==> src/rtl/riscv_pkg.sv <==
// Shared RV32I pipeline constants: datapath widths, ALU opcodes, forward selects.
package riscv_pkg;

    localparam int DEF_XLEN = 32;
    localparam int DEF_REGW = 5;

    localparam logic [2:0] ALU_ADD = 3'b000;
    localparam logic [2:0] ALU_SUB = 3'b001;
    localparam logic [2:0] ALU_AND = 3'b010;
    localparam logic [2:0] ALU_OR  = 3'b011;
    localparam logic [2:0] ALU_XOR = 3'b100;
    localparam logic [2:0] ALU_SLT = 3'b101;
    localparam logic [2:0] ALU_SLL = 3'b110;
    localparam logic [2:0] ALU_SRL = 3'b111;

    localparam logic [1:0] FWD_RF  = 2'b00;
    localparam logic [1:0] FWD_WB  = 2'b01;
    localparam logic [1:0] FWD_MEM = 2'b10;

endpackage

==> src/rtl/execute_cycle_alu.sv <==
// Combinational RV32I ALU with zero flag for branch resolution.
module alu
    import riscv_pkg::*;
#(
    parameter int XLEN = DEF_XLEN
) (
    input  logic [XLEN-1:0] SrcA,
    input  logic [XLEN-1:0] SrcB,
    input  logic [2:0]      ALUControl,
    output logic [XLEN-1:0] Result,
    output logic            Zero
);

    logic w_lt;

    assign w_lt = $signed(SrcA) < $signed(SrcB);

    always_comb begin
        Result = '0;
        case (ALUControl)
            ALU_ADD: Result = SrcA + SrcB;
            ALU_SUB: Result = SrcA - SrcB;
            ALU_AND: Result = SrcA & SrcB;
            ALU_OR:  Result = SrcA | SrcB;
            ALU_XOR: Result = SrcA ^ SrcB;
            ALU_SLT: Result = {{(XLEN-1){1'b0}}, w_lt};
            ALU_SLL: Result = SrcA << SrcB[4:0];
            ALU_SRL: Result = SrcA >> SrcB[4:0];
            default: Result = '0;
        endcase
    end

    assign Zero = (Result == '0);

endmodule

==> src/rtl/execute_cycle.sv <==
// EX stage: operand forwarding, ALU, beq/bne resolution and the EX/MEM register.
module execute_cycle
    import riscv_pkg::*;
#(
    parameter int XLEN = DEF_XLEN,
    parameter int REGW = DEF_REGW
) (
    input  logic            clk,
    input  logic            rst,
    input  logic            RegWriteE,
    input  logic            MemWriteE,
    input  logic            ResultSrcE,
    input  logic            BranchE,
    input  logic            BranchNeE,
    input  logic            ALUSrcE,
    input  logic [2:0]      ALUControlE,
    input  logic [XLEN-1:0] RD1_E,
    input  logic [XLEN-1:0] RD2_E,
    input  logic [XLEN-1:0] Imm_Ext_E,
    input  logic [REGW-1:0] RD_E,
    input  logic [XLEN-1:0] PCE,
    input  logic [XLEN-1:0] PCPlus4E,
    input  logic [XLEN-1:0] ResultW,
    input  logic [1:0]      ForwardAE,
    input  logic [1:0]      ForwardBE,
    input  logic            FlushE,
    output logic            PCSrcE,
    output logic [XLEN-1:0] PCTargetE,
    output logic            RegWriteM,
    output logic            MemWriteM,
    output logic            ResultSrcM,
    output logic [REGW-1:0] RD_M,
    output logic [XLEN-1:0] ALU_ResultM,
    output logic [XLEN-1:0] WriteDataM,
    output logic [XLEN-1:0] PCPlus4M
);

    logic [XLEN-1:0] w_src_a, w_fwd_b, w_src_b, w_alu_result;
    logic            w_zero;

    logic            r_reg_write, r_mem_write, r_result_src;
    logic [REGW-1:0] r_rd;
    logic [XLEN-1:0] r_alu_result, r_write_data, r_pc_plus4;

    // MEM forward uses the registered result, so a back-to-back dependence sees edge n's value.
    always_comb begin
        case (ForwardAE)
            FWD_WB:  w_src_a = ResultW;
            FWD_MEM: w_src_a = r_alu_result;
            default: w_src_a = RD1_E;
        endcase
        case (ForwardBE)
            FWD_WB:  w_fwd_b = ResultW;
            FWD_MEM: w_fwd_b = r_alu_result;
            default: w_fwd_b = RD2_E;
        endcase
    end

    assign w_src_b = ALUSrcE ? Imm_Ext_E : w_fwd_b;

    alu #(.XLEN(XLEN)) u_alu (
        .SrcA       (w_src_a),
        .SrcB       (w_src_b),
        .ALUControl (ALUControlE),
        .Result     (w_alu_result),
        .Zero       (w_zero)
    );

    assign PCSrcE    = BranchE & (w_zero ^ BranchNeE);
    assign PCTargetE = PCE + Imm_Ext_E;

    always_ff @(posedge clk) begin
        if (rst) begin
            r_reg_write  <= 1'b0;
            r_mem_write  <= 1'b0;
            r_result_src <= 1'b0;
            r_rd         <= '0;
            r_alu_result <= '0;
            r_write_data <= '0;
            r_pc_plus4   <= '0;
        end else begin
            // A flushed slot only needs its side-effect controls killed; data is don't-care.
            r_reg_write  <= RegWriteE & ~FlushE;
            r_mem_write  <= MemWriteE & ~FlushE;
            r_rd         <= FlushE ? '0 : RD_E;
            r_result_src <= ResultSrcE;
            r_alu_result <= w_alu_result;
            r_write_data <= w_fwd_b;
            r_pc_plus4   <= PCPlus4E;
        end
    end

    assign RegWriteM   = r_reg_write;
    assign MemWriteM   = r_mem_write;
    assign ResultSrcM  = r_result_src;
    assign RD_M        = r_rd;
    assign ALU_ResultM = r_alu_result;
    assign WriteDataM  = r_write_data;
    assign PCPlus4M    = r_pc_plus4;

endmodule

==> config.mk <==
export PLATFORM = asap7
export DESIGN_NAME = execute_cycle
export DESIGN_NICKNAME = d
export VERILOG_FILES = /design/src/rtl/riscv_pkg.sv /design/src/rtl/execute_cycle_alu.sv /design/src/rtl/execute_cycle.sv
export SDC_FILE = /design/constraint.sdc
export NUM_CORES = 1
export LEC_CHECK = 0
export ABC_AREA = 1
export BUFFER_PORTS_ARGS = -buffer_cell BUFx3_ASAP7_75t_R
export CAP_MARGIN = 20
export CORE_MARGIN = 1.2
export CORE_UTILIZATION = 50
export CORNER = BC
export CTS_BUF_LIST = BUFx2_ASAP7_75t_R
export DETAILED_ROUTE_END_ITERATION = 10
export GPL_ROUTABILITY_DRIVEN = 0
export PLACE_DENSITY = 0.81
export SLEW_MARGIN = 15
export SYNTH_ARGS = -nofsm -noshare
export SYNTH_HDL_FRONTEND = slang
export SYNTH_SLANG_ARGS = --single-unit
==> constraint.sdc <==
# times in ps, capacitances in fF
create_clock -name clk -period 480 [get_ports clk]
set_clock_uncertainty 5 [all_clocks]
set_input_delay 48 -clock clk [delete_from_list [all_inputs] [get_ports clk]]
set_output_delay 48 -clock clk [all_outputs]
set_load 2 [all_outputs]
Word level (Yosys, flattened, before mapping)
Cells that the tools add are included.
{"block": "totals", "out_inout_bits": 137, "ff_bits": 104, "word_cells": 39, "input_bits": 213}
{"block": "op_classes", "magnitude_cmp": 1, "bitwise_logic": 8, "reduce_logical": 3, "mux": 4, "n_addsub": 3, "shifts": 2, "eq_ne": 11}
{"op": "$pmux 32 s8", "count": 1}
{"op": "$pmux 32 s2", "count": 2}
{"op": "$add 32x32->32", "count": 2}
{"op": "$and 32x32->32", "count": 1}
{"op": "$logic_not 32->1", "count": 1}
{"op": "$lt 32x32->1", "count": 1}
{"op": "$mux 32", "count": 1}
{"op": "$or 32x32->32", "count": 1}
{"op": "$shl 32x5->32", "count": 1}
{"op": "$shr 32x5->32", "count": 1}
{"op": "$sub 32x32->32", "count": 1}
{"op": "$xor 32x32->32", "count": 1}
{"op": "$eq 3x3->1 const B", "count": 4}
{"op": "$eq 3x2->1 const B", "count": 2}
{"op": "$eq 2x1->1 const B", "count": 2}
{"op": "$eq 2x2->1 const B", "count": 2}
{"op": "$and 1x1->1", "count": 3}
{"op": "$eq 3x1->1 const B", "count": 1}
{"op": "$logic_not 3->1", "count": 1}
{"op": "$reduce_or 2->1", "count": 1}
{"op": "$not 1->1", "count": 1}
{"op": "$xor 1x1->1", "count": 1}

Logic depth before layout (Yosys ltp)
Gate-level depths: netlist (run 1).
{"block": "logic_depth", "ltp_word": 8, "depth_mapped": 28, "ltp_nobuf": 26}

By module
Synthesis (run 1) repeated with hierarchy kept, for this count alone.
{"block": "unflattened", "hier_cells": 2925, "hier_area_um2": 304.080}
{"module": "alu", "instances": 1, "area_per_inst_um2": 181.536, "seq_area_each_um2": 0.000, "cells_per_inst": 1874}
{"module": "execute_cycle", "instances": 1, "area_per_inst_um2": 122.545, "seq_area_each_um2": 30.326, "cells_per_inst": 1051}

Least setup slack after synthesis (run 1)
Ideal clock, no wire load.
{"block": "synth_path", "path_kind": "in2out", "start": "input port ForwardBE[0]", "end": "output port PCSrcE", "arrival_ps": 440.1, "required_ps": 427.0, "n_path_buf": 4, "cell_stages": 25, "setup_slack_ps": -13.1, "path_cell_list": "BUFx6f BUFx12f NOR2x2 NAND2x1 NAND2x1 OAI21x1 NAND2x1 INVx1 BUFx3 BUFx3 FAx1 AOI21x1 OAI21x1 NOR2x1 OAI21x1 NAND2x1 XOR2x2 AOI21x1 NAND2x1 NOR3x1 NAND3x1 INVx1 NAND2x1 OAI21x1 AOI21x1"}
{"block": "synth_via", "elab_chain_len": 8, "word_cells_on_any_way": 16, "classes_between": "add/sub (2); order compare (1); eq/ne (2); shift (2); mux (3); bitwise (5); reduce/logical (1)"}
{"item": "start, declared", "line_no": "execute_cycle.sv:25", "rtl": "input logic [1:0] ForwardBE,"}
{"item": "$eq 2x2->1 / $eq 2x1->1 (equally long branches)", "line_no": "execute_cycle.sv:52", "rtl": "case (ForwardBE)"}
{"item": "$pmux 32 s2 (*)", "line_no": "execute_cycle.sv:52"}
{"item": "$mux 32 (*)", "line_no": "execute_cycle.sv:59", "rtl": "assign w_src_b = ALUSrcE ? Imm_Ext_E : w_fwd_b;"}
{"item": "$sub 32x32->32 (tied with other cells)", "line_no": "execute_cycle_alu.sv:22", "rtl": "ALU_SUB: Result = SrcA - SrcB;"}
{"item": "$pmux 32 s8 (*)", "line_no": "execute_cycle_alu.sv:20", "rtl": "case (ALUControl)"}
{"item": "$logic_not 32->1 (*)", "line_no": "execute_cycle_alu.sv:33", "rtl": "assign Zero = (Result == '0);"}
{"item": "$xor 1x1->1 (*)", "line_no": "execute_cycle.sv:69", "rtl": "assign PCSrcE = BranchE & (w_zero ^ BranchNeE);"}
{"item": "$and 1x1->1 (*)", "line_no": "execute_cycle.sv:69"}
{"item": "end, declared", "line_no": "execute_cycle.sv:27", "rtl": "output logic PCSrcE,"}
Every way passes the cells marked *; elsewhere a longest branch is shown, timed or not.

Worst setup path after layout (run 1)
Same ends and word-level chain as after synthesis.

==> results of run 1 <==
-- area by class of cell --
type                            instances  share of cell area
Clock buffer                            9             0.00161
Inverter                              427              0.0471
Sequential cell                       104              0.0745
Clock inverter                          6             0.00211
Timing Repair Buffer                  969               0.219
Tap cell                              233              0.0167
Multi-Input combinational cell       2372               0.639
-- placed cells by master, fill, tap and decap left out, types with 45 or more instances in the layout --
master	instances
NAND2x1	360
AOI22x1	45
AND2x2	179
NOR2x1	378
AOI21x1	389
OA21x2	65
AND3x1	66
DFFHQNx1	104
NAND2x2	61
BUFx6f	68
OAI21x1	368
NAND3x1	121
AO21x1	96
XOR2x2	54
INVx1	401
BUFx2	71
BUFx3	830
-- registers in the layout, summed over array words and instances, names as in the netlist --
| register | cells |
|---|---|
| PCPlus4M | 32 |
| ALU_ResultM | 32 |
| RegWriteM | 1 |
| MemWriteM | 1 |
| RD_M | 5 |
| WriteDataM | 32 |
| ResultSrcM | 1 |
-- per-layer routing --
metal / vias to the layer above / part of all wire / GRT usage
M2: 16616 / 0.28 / 0.355
M6: 0 / 0.0024 / 0
M1: 11657 / - / -
M4: 575 / 0.19 / 0.0897
M3: 3234 / 0.47 / 0.345
M7: - / 0 / 0
M5: 19 / 0.062 / 0.0639
-- cell families after synthesis --
group                      count (synthesis)  share of synthesized area
and+or+nand+nor                         1249                      0.389
DFF                                      104                     0.0947
AOI/OAI and AO/OA                       1044                      0.382
buffers and inverters                    558                     0.0951
xor gates and xnor gates                  67                     0.0336
adders and majority gates                 11                    0.00542
-- worst min-delay path by stage --
stage,from,endpoint,cells after the start
after floorplan,MemWriteE,MemWriteM,1
after global placement,ALU_ResultM[29],WriteDataM[29],2
after detailed placement,ALU_ResultM[24],WriteDataM[24],2
after CTS,PCPlus4E[30],PCPlus4M[30],3
after global routing,RD_E[2],RD_M[2],3
final,RD_E[2],RD_M[2],3
-- metrics by stage --
stage | setup TNS, ps | hold WS, ps | std cells | total power [mW]
after floorplan | 0 | 43.6 | 3033 | 1.71
after global placement | -8.29 | 50.0 | 4003 | 2.29
after detailed placement | -10.5 | 50.1 | 4003 | 2.31
after CTS | -11.7 | 1.46 | 4090 | 2.50
after global routing | -40.3 | -1.89 | 4120 | 2.61
final | -24.2 | 3.16 | 4120 | 2.55
-- tightest hold or removal path: cells and delay by family --
kind | cells | cell delay (ps)
buf+inv | 2 | 22
simple gates | 1 | 11
-- timing repair --
action	4_1_cts	5_1_grt
hold endpoints to repair	42	21
cloned	1	0
setup buffers	30	9
hold buffers	41	21
setup endpoints to repair	1	3
pin swaps	24	14
resized for setup	32	2
-- power breakdown --
part           internal, mW  switching, mW
sequential            0.360         0.0189
combinational         0.834           1.17
clock                0.0390          0.136
==> key figures, run 1 <==
Run status
  • Status: finished with violations
  • Failing checks: setup timing

STA
  • Worst Max-Slew Pin Slew: 226 ps
  • Post-layout min period: 504 ps
  • Slew Viols, Final: 0
  • Worst Setup Slack, final: -24.2 ps
  • Slew margin rel.: 0.295
  • Fin crit share: 1.05
  • RSZ-0062 raised after global routing: true
  • Final setup viols: 1
  • Final Hold Fails: 0
  • Fmax: 1980 MHz

Final layout
  • Final net count: 4100
  • Layout fillers: 3001
  • Final Cell Area: 407 µm²
  • Share of post-route cells with drive strength above 1: 0.371
  • Area growth syn-to-layout: 27.1%
  • Fin util: 0.643
  • # diodes: 0
  • Multi-input gate area: 260 µm²
  • Register area: 30.3 µm²

GRT
  • Vias in the first global route: 28301
  • All-Layer GR Usage: 0.174
  • First-pass GRT wire length: 16400 µm
  • Pin count of the biggest net entering global routing: 65
  • GR Overflow Total: 0

Pwr
  • Peak VDD IR: 0.00227 V
  • Leak pwr: 274 nW
  • PD cells: 6270 nW/µm²

Setup path
  • Crit-path leading delay family: simple AND/OR/NAND/NOR gates
  • CP arrival: 451 ps
  • WP depth: 25
  • WP buf/inv: 6
  • Crit path max fanout: 6
  • CP max stage delay: 28 ps
  • Worst Setup EP: PCSrcE
  • Required time worst endpoint: 427 ps
  • CP most frequent cell: NAND2x1
  • Worst setup path class: input pin to primary output
  • Slowest cell on the critical path: XOR2x2
  • Worst setup path start: ForwardBE[0]
  • Setup slack, reg-to-reg: 125 ps
  • R2r worst-path depth: 18
  • Critical path startpoint category: input pin
  • R2R Path End: ALU_ResultM[22]
  • Critical R2R Launch: ALU_ResultM[0]
  • Critical Path End Type: primary output

Die
  • Die span in x: 27.7 µm
  • Starting Density: 0.506
  • Cell Rows: 93
  • Die area: 768 µm²
  • I/O pins: 350
  • Die Y: 27.7 µm
  • Core area: 633 µm²

Clock network
  • H-tree depth: 3
  • CTS sink count: 104
  • CTS tree: done
  • Clock transition at the registers of the reported paths: 43 ps
  • CTS max path bufs: 2
  • Clock root cell: BUFx2
  • Total CTS buffers: 9
  • Clk Latency, worst-skew pair: 60 ps

Detailed routing
  • Final WL: 11600 µm
  • DR vias/cell: 7.79
  • Initial DRT Pass Iterations: 4
  • WL per Instance: 2.82 µm
  • Via count: 32101
  • M4 WL post-DR: 2230 µm
  • M3 routed wirelength: 5420 µm
  • WL M2: 3220 µm
  • Post-DRT Antenna Nets: 0
  • Drt initial violations: 649
  • DRC: 0

Logic synthesis
  • Post-synthesis cell area: 320 µm²
  • Largest area contributor in the netlist: AOI21x1
  • Yosys warns: 1
  • Yosys top cell area share: 0.142
  • Main area contributors after synthesis: AOI21x1 (14%), OAI21x1 (13%), NOR2x1 (10%), NAND2x1 (9.9%), DFFHQNx1 (9.5%)
  • Netlist cell types: 43
  • FFs w/ async S/R, synth: 0
  • Seq/Total Area, Yosys: 0.0947
  • Most frequent cells after synthesis: INVx1 (415), AOI21x1 (389), NOR2x1 (383)
  • Synthesized instance count: 3033
  • Dominant cell by count in the synthesized netlist: INVx1
  • Synth Flop Type: DFFHQNx1
  • Synth Area per Inst: 0.106 µm²
  • Synth Register Bits: 104
  • Syn Nets: 3250

Placement
  • Port buffer count: 349
  • Dpl ws: -10.5 ps
  • Placed cell area: 396 µm²
  • HPWL after DPL: 9840 µm

Min path
  • HP Class: input pin to register

Run
  • Number of max-cap violations: 0
Note: power is estimated with default switching activity, not from simulation.
==> inputs of run 2 (changes only) <==
--- a/config.mk
+++ b/config.mk
@@ -19,3 +19,4 @@
 export SYNTH_ARGS = -nofsm -noshare
 export SYNTH_HDL_FRONTEND = slang
 export SYNTH_SLANG_ARGS = --single-unit
+export TNS_END_PERCENT = 20
==> key figures, run 2 (same netlist as run 1, synthesis figures left out) <==
Clock network
  • CTS sink count: 104
  • H-tree depth: 3
  • Total CTS buffers: 9
  • Clk Latency, worst-skew pair: 59 ps
  • Clock root cell: BUFx2
  • CTS max path bufs: 2
  • Clock transition at the registers of the reported paths: 43 ps
  • CTS tree: done

STA
  • Fin Hold WS: 4.30 ps
  • Fmax: 1980 MHz
  • Final Hold Fails: 0
  • Slew Viols, Final: 0
  • Post-layout min period: 506 ps
  • Fin crit share: 1.05
  • Final setup viols: 1
  • Worst Max-Slew Pin Slew: 219 ps
  • Setup tns final: -26.3 ps
  • Slew margin rel.: 0.315
  • RSZ-0062 raised after global routing: true
  • Worst Setup Slack, final: -26.3 ps

Setup path
  • Critical path startpoint category: input pin
  • Setup slack, reg-to-reg: 127 ps
  • R2R Path End: ALU_ResultM[22]
  • CP arrival: 453 ps
  • Crit path max fanout: 6
  • Worst setup path class: input pin to primary output
  • Worst-path cell chain: BUFx3, BUFx6f, INVx4, NAND2x1, BUFx3, NOR2x1, NOR2x1, AOI21x1, OAI21x1, FAx1, AOI21x1, OAI21x1, OAI21x1, NAND2x1, NAND2x1, XOR2x2, AOI21x1, NAND2x1, NOR3x1, NAND3x1, NOR2x1, NAND3x1, AOI21x1, BUFx3
  • Required time worst endpoint: 427 ps
  • Critical Path End Type: primary output
  • Slowest cell on the critical path: XOR2x2
  • R2r worst-path depth: 18
  • Critical R2R Launch: ALU_ResultM[0]
  • Worst setup path start: ForwardBE[0]
  • CP max stage delay: 28 ps

Final layout
  • # diodes: 0
  • Final net count: 4093
  • Final Cell Area: 407 µm²
  • Most frequent cells in the layout: BUFx3 (823), INVx1 (401), AOI21x1 (389)
  • Commonest non-fill, non-tap cell in the layout: BUFx3
  • Share of post-route cells with drive strength above 1: 0.370
  • Area growth syn-to-layout: 26.9%
  • Layout fillers: 3034

Run status
  • Failing checks: setup timing
  • Status: finished with violations

Pwr
  • Leak pwr: 273 nW
  • PD cells: 6270 nW/µm²
  • Pwr Total: 2.55 mW
  • Peak VDD IR: 0.00230 V

Die
  • Die area: 768 µm²
  • Die Y: 27.7 µm
  • I/O pins: 350
  • Starting Density: 0.506
  • Core area: 633 µm²
  • Cell Rows: 93
  • Die span in x: 27.7 µm

GRT
  • GR Overflow Total: 0
  • Pin count of the biggest net entering global routing: 65
  • Vias in the first global route: 28301
  • First-pass GRT wire length: 16400 µm
  • All-Layer GR Usage: 0.174

Placement
  • HPWL after DPL: 9840 µm
  • Dpl ws: -10.5 ps
  • Port buffer count: 349
  • Placed cell area: 396 µm²

Min path
  • HP Class: input pin to register
  • Hold EP: ResultSrcM
  • Hold Crit Start: ResultSrcE
  • Hold Crit Depth: 3

Detailed routing
  • M4 WL post-DR: 2240 µm
  • Post-DRT Antenna Nets: 0
  • WL per Instance: 2.81 µm
  • Drt initial violations: 515
  • WL M2: 3200 µm
  • Via count: 31955
  • M3 routed wirelength: 5360 µm
  • DR vias/cell: 7.77
  • Top routing layer in use: M6
  • DRC: 0
  • Initial DRT Pass Iterations: 4
  • Final WL: 11600 µm

Run
  • Number of max-cap violations: 0
## run 2: cell count changes in the layout (fill, tap and decap cells not counted)
cell | previous run | this run
BUFx3 | 830 | 823
## run 2: final cells by class
type                       count  area (µm²)  area share
multi-input combinational   2372         260       0.640
timing repair buffer         962        88.5       0.218
sequential                   104        30.3      0.0746
inverter                     427        19.2      0.0471
tap                          233        6.79      0.0167
clock inverter                 6       0.860     0.00212
clock buffer                   9       0.656     0.00161
## run 2: worst max-delay path, delay by kind of cell
family          cells  cell delay, ps
compound gates      7             108
xor+xnor            1              28
fa+ha+maj           1              22
buf+inv             5              79
simple gates       10             155
## run 2: per-stage QoR
stage,utilization,std cells
6_report,0.642,4113
5_1_grt,0.642,4113
4_1_cts,0.639,4090
3_5_place_dp,0.625,4003
3_3_place_gp,0.625,4003
2_1_floorplan,-,3033
## run 2: how the worst max path moves through the flow
stage | endpoint | slack (ps)
finish | PCSrcE | -26
global route | PCSrcE | -33
CTS | PCSrcE | -12
detailed placement | PCSrcE | -11
global placement | PCSrcE | -8
floorplan | PCSrcE | 3
## run 2: power breakdown
group	internal [mW]	total, mW	switching, mW
combinational	0.830	2.00	1.17
sequential	0.360	0.378	0.0188
clock	0.0389	0.173	0.134
total	1.23	2.55	1.32
## run 2: routing by layer
layer	vias to the layer above	track usage
M5	19	0.0639
M7	-	0
M3	3148	0.345
M1	11643	-
M2	16618	0.355
M6	0	0
M4	527	0.0897
## run 2: repair_timing
| action | in CTS | in global routing |
|---|---|---|
| endpoints found under the hold margin | 42 | 21 |
| hold buffers | 41 | 21 |
| setup buffers | 30 | 2 |
| pin swaps | 24 | 13 |
| endpoints found under the setup margin | 1 | 3 |
| resized for setup | 32 | 2 |
| gates cloned | 1 | 0 |
==> inputs of run 3 (changes only) <==
--- a/config.mk
+++ b/config.mk
@@ -8,6 +8,7 @@
 export ABC_AREA = 1
 export BUFFER_PORTS_ARGS = -buffer_cell BUFx3_ASAP7_75t_R
 export CAP_MARGIN = 20
+export CORE_ASPECT_RATIO = 2
 export CORE_MARGIN = 1.2
 export CORE_UTILIZATION = 50
 export CORNER = BC
@@ -18,5 +19,7 @@
 export SLEW_MARGIN = 15
 export SYNTH_ARGS = -nofsm -noshare
 export SYNTH_HDL_FRONTEND = slang
+export SYNTH_HIERARCHICAL = 1
+export SYNTH_MINIMUM_KEEP_SIZE = 0
 export SYNTH_SLANG_ARGS = --single-unit
 export TNS_END_PERCENT = 20
==> key figures, run 3 <==
Setup path
  • CP arrival: 543 ps
  • WP depth: 23
  • Required time worst endpoint: 427 ps
  • Critical Path End Type: primary output
  • Worst setup path class: register to primary output
  • CP max stage delay: 41 ps
  • WP buf/inv: 8
  • R2r worst-path depth: 23
  • Slowest cell on the critical path: DFFHQNx1
  • Setup slack, reg-to-reg: 53 ps
  • R2R Path End: ALU_ResultM[0]
  • Worst setup path start: ALU_ResultM[2]
  • Critical R2R Launch: ALU_ResultM[16]
  • Critical path startpoint category: register
  • Worst Setup EP: PCSrcE
  • CP most frequent cell: BUFx3
  • Crit path max fanout: 35
  • Crit-path leading delay family: buffers and inverters
  • Worst-path cell chain: INVx1, AO221x1, AO21x2, BUFx3, BUFx6f, INVx2, BUFx3, BUFx3, OR4x1, AOI21x1, BUFx3, NAND2x1, NAND2x1, NOR2x1, NAND2x1, AOI21x1, NAND2x2, NOR3x1, NAND3x1, NOR2x2, XOR2x2, AND2x4, BUFx6f

STA
  • Final setup viols: 1
  • Post-layout min period: 596 ps
  • RSZ-0062 raised after global routing: true
  • Worst Max-Slew Pin Slew: 246 ps
  • Final Hold Fails: 0
  • Fin crit share: 1.24
  • Worst Setup Slack, final: -116 ps
  • Slew margin rel.: 0.233
  • Slew Viols, Final: 0
  • Fmax: 1680 MHz

Placement
  • Placed cell area: 389 µm²
  • Port buffer count: 349
  • Dpl ws: -107 ps
  • HPWL after DPL: 9760 µm
  • Placed insts: 4045

Logic synthesis
  • Largest area contributor in the netlist: OAI21x1
  • Simple-gate share of the synthesized area: 0.384
  • Largest family of logic cells by synthesized area: simple AND/OR/NAND/NOR gates
  • Synth Register Bits: 104
  • Xor and xnor area share after synthesis: 0.0676
  • Seq/Total Area, Yosys: 0.0997
  • Compound-Gate Fraction of Synth Area: 0.339
  • Syn Nets: 3142
  • FFs w/ async S/R, synth: 0
  • Netlist cell types: 47
  • Yosys top cell area share: 0.120
  • Yosys warns: 33
  • Synth Area per Inst: 0.104 µm²
  • Main area contributors after synthesis: OAI21x1 (12%), AOI21x1 (12%), NAND2x1 (11%), DFFHQNx1 (10%), NOR2x1 (9.1%)
  • Synth Flop Type: DFFHQNx1
  • Adder-cell share of the synthesized area: 0.00398
  • Post-synthesis cell area: 304 µm²
  • Dominant cell by count in the synthesized netlist: INVx1
  • Synthesized instance count: 2925
  • Most frequent cells after synthesis: INVx1 (392), NAND2x1 (373), NOR2x1 (316)

Detailed routing
  • Final WL: 11600 µm
  • DR vias/cell: 7.46
  • WL per Instance: 2.79 µm
  • Initial DRT Pass Iterations: 4
  • DRC: 0
  • Drt initial violations: 625
  • WL M2: 2590 µm
  • M4 WL post-DR: 1300 µm
  • Post-DRT Antenna Nets: 0
  • M3 routed wirelength: 6310 µm
  • Via count: 31119

Final layout
  • Register area: 30.3 µm²
  • Layout fillers: 2640
  • # diodes: 0
  • Final cell count without fillers: 4172
  • Share of post-route cells with drive strength above 1: 0.441
  • Final net count: 4128
  • Most frequent cells in the layout: BUFx3 (980), INVx1 (385), NAND2x1 (367)
  • Area growth syn-to-layout: 31.8%
  • Multi-input gate area: 243 µm²
  • Commonest non-fill, non-tap cell in the layout: BUFx3
  • Fin util: 0.667
  • Final Cell Area: 401 µm²

Clock network
  • H-tree depth: 3
  • CTS sink count: 104
  • Clock transition at the registers of the reported paths: 56 ps
  • Clock root cell: BUFx2
  • Clk Latency, worst-skew pair: 67 ps
  • Total CTS buffers: 9
  • CTS tree: done
  • CTS max path bufs: 2

Die
  • I/O pins: 350
  • Cell Rows: 128
  • Die area: 739 µm²
  • Core area: 601 µm²
  • Die span in x: 19.8 µm
  • Die Y: 37.3 µm
  • Starting Density: 0.506

GRT
  • Vias in the first global route: 29515
  • All-Layer GR Usage: 0.184
  • First-pass GRT wire length: 16500 µm
  • GR Overflow Total: 0
  • Pin count of the biggest net entering global routing: 74

Pwr
  • Peak VDD IR: 0.00278 V
  • Pwr Total: 2.80 mW
  • PD cells: 6980 nW/µm²
  • Leak pwr: 277 nW

Run status
  • Status: finished with violations
  • Failing checks: setup timing

Run
  • Number of max-cap violations: 0

Min path
  • HP Class: input pin to register
==> run 3: changes by cell type in the layout (fill, tap and decap cells not counted), sizes merged, moves of 37 or more <==
cell,before,now
NAND3,121,37
XNOR2,11,52
OAI21,368,314
AOI21,389,308
AO221,9,68
AND2,179,262
AND3,67,104
NOR2,401,355
BUF,971,1125
AOI22,45,3
==> run 3: timing repair <==
action | CTS | global route
resized for setup | 6 | 13
hold buffers | 88 | 7
endpoints found under the hold margin | 41 | 7
pin swaps | 19 | 24
setup buffers | 5 | 11
endpoints found under the setup margin | 1 | 1
==> run 3: cell type report <==
| cell class | count | share of cell area |
|---|---|---|
| clock buffers | 9 | 0.00164 |
| well taps | 256 | 0.0186 |
| clock inverters | 7 | 0.00509 |
| repair buffers | 1116 | 0.246 |
| flip-flops and latches | 104 | 0.0757 |
| inverters | 423 | 0.0478 |
| multi-input cells | 2257 | 0.605 |
==> run 3: routing by layer <==
layer  share of wire  up-vias  track usage
M6            0.0018       34     0.000428
M1                 -    11404            -
M7             0.010        -       0.0156
M2              0.22    16085        0.282
M4              0.11      691       0.0311
M3              0.54     2859        0.432
M5              0.11       46        0.131
==> run 3: cells by family after synthesis <==
group	count (synthesis)
xor gates and xnor gates	127
adders and majority gates	7
DFF	104
AOI/OAI and AO/OA	896
buffers and inverters	564
and+or+nand+nor	1227
==> run 3: tightest hold or removal path, stage by stage <==
cell,delay [ps]
BUFx3,10
AO221x1,18
AND2x2,16
==> run 3: power by group <==
group / leakage (nW) / total, mW / internal (mW) / switching [mW]
sequential: 16.8 / 0.374 / 0.364 / 0.0103
combinational: 259 / 2.21 / 0.997 / 1.21
clock: 1.36 / 0.213 / 0.0520 / 0.161
total: 277 / 2.80 / 1.41 / 1.38
==> run 3: stage by stage <==
step / hold WS [ps] / setup TNS (ps)
after CTS: 0.145 / -106
after global placement: 54.7 / -101
after detailed placement: 55.0 / -107
after global routing: -0.0482 / -128
final: 3.55 / -116
after floorplan: 43.6 / -72.9
==> run 3: worst min-delay path by stage <==
stage	start	endpoint	slack [ps]	cells after the start
final	RD2_E[21]	WriteDataM[21]	4	3
after global routing	RD2_E[6]	WriteDataM[6]	-0.05	3
after CTS	RD2_E[31]	WriteDataM[31]	0.1	3
after detailed placement	RD_E[1]	RD_M[1]	55	2
after global placement	RD_E[3]	RD_M[3]	55	2
after floorplan	RD_E[1]	RD_M[1]	44	1
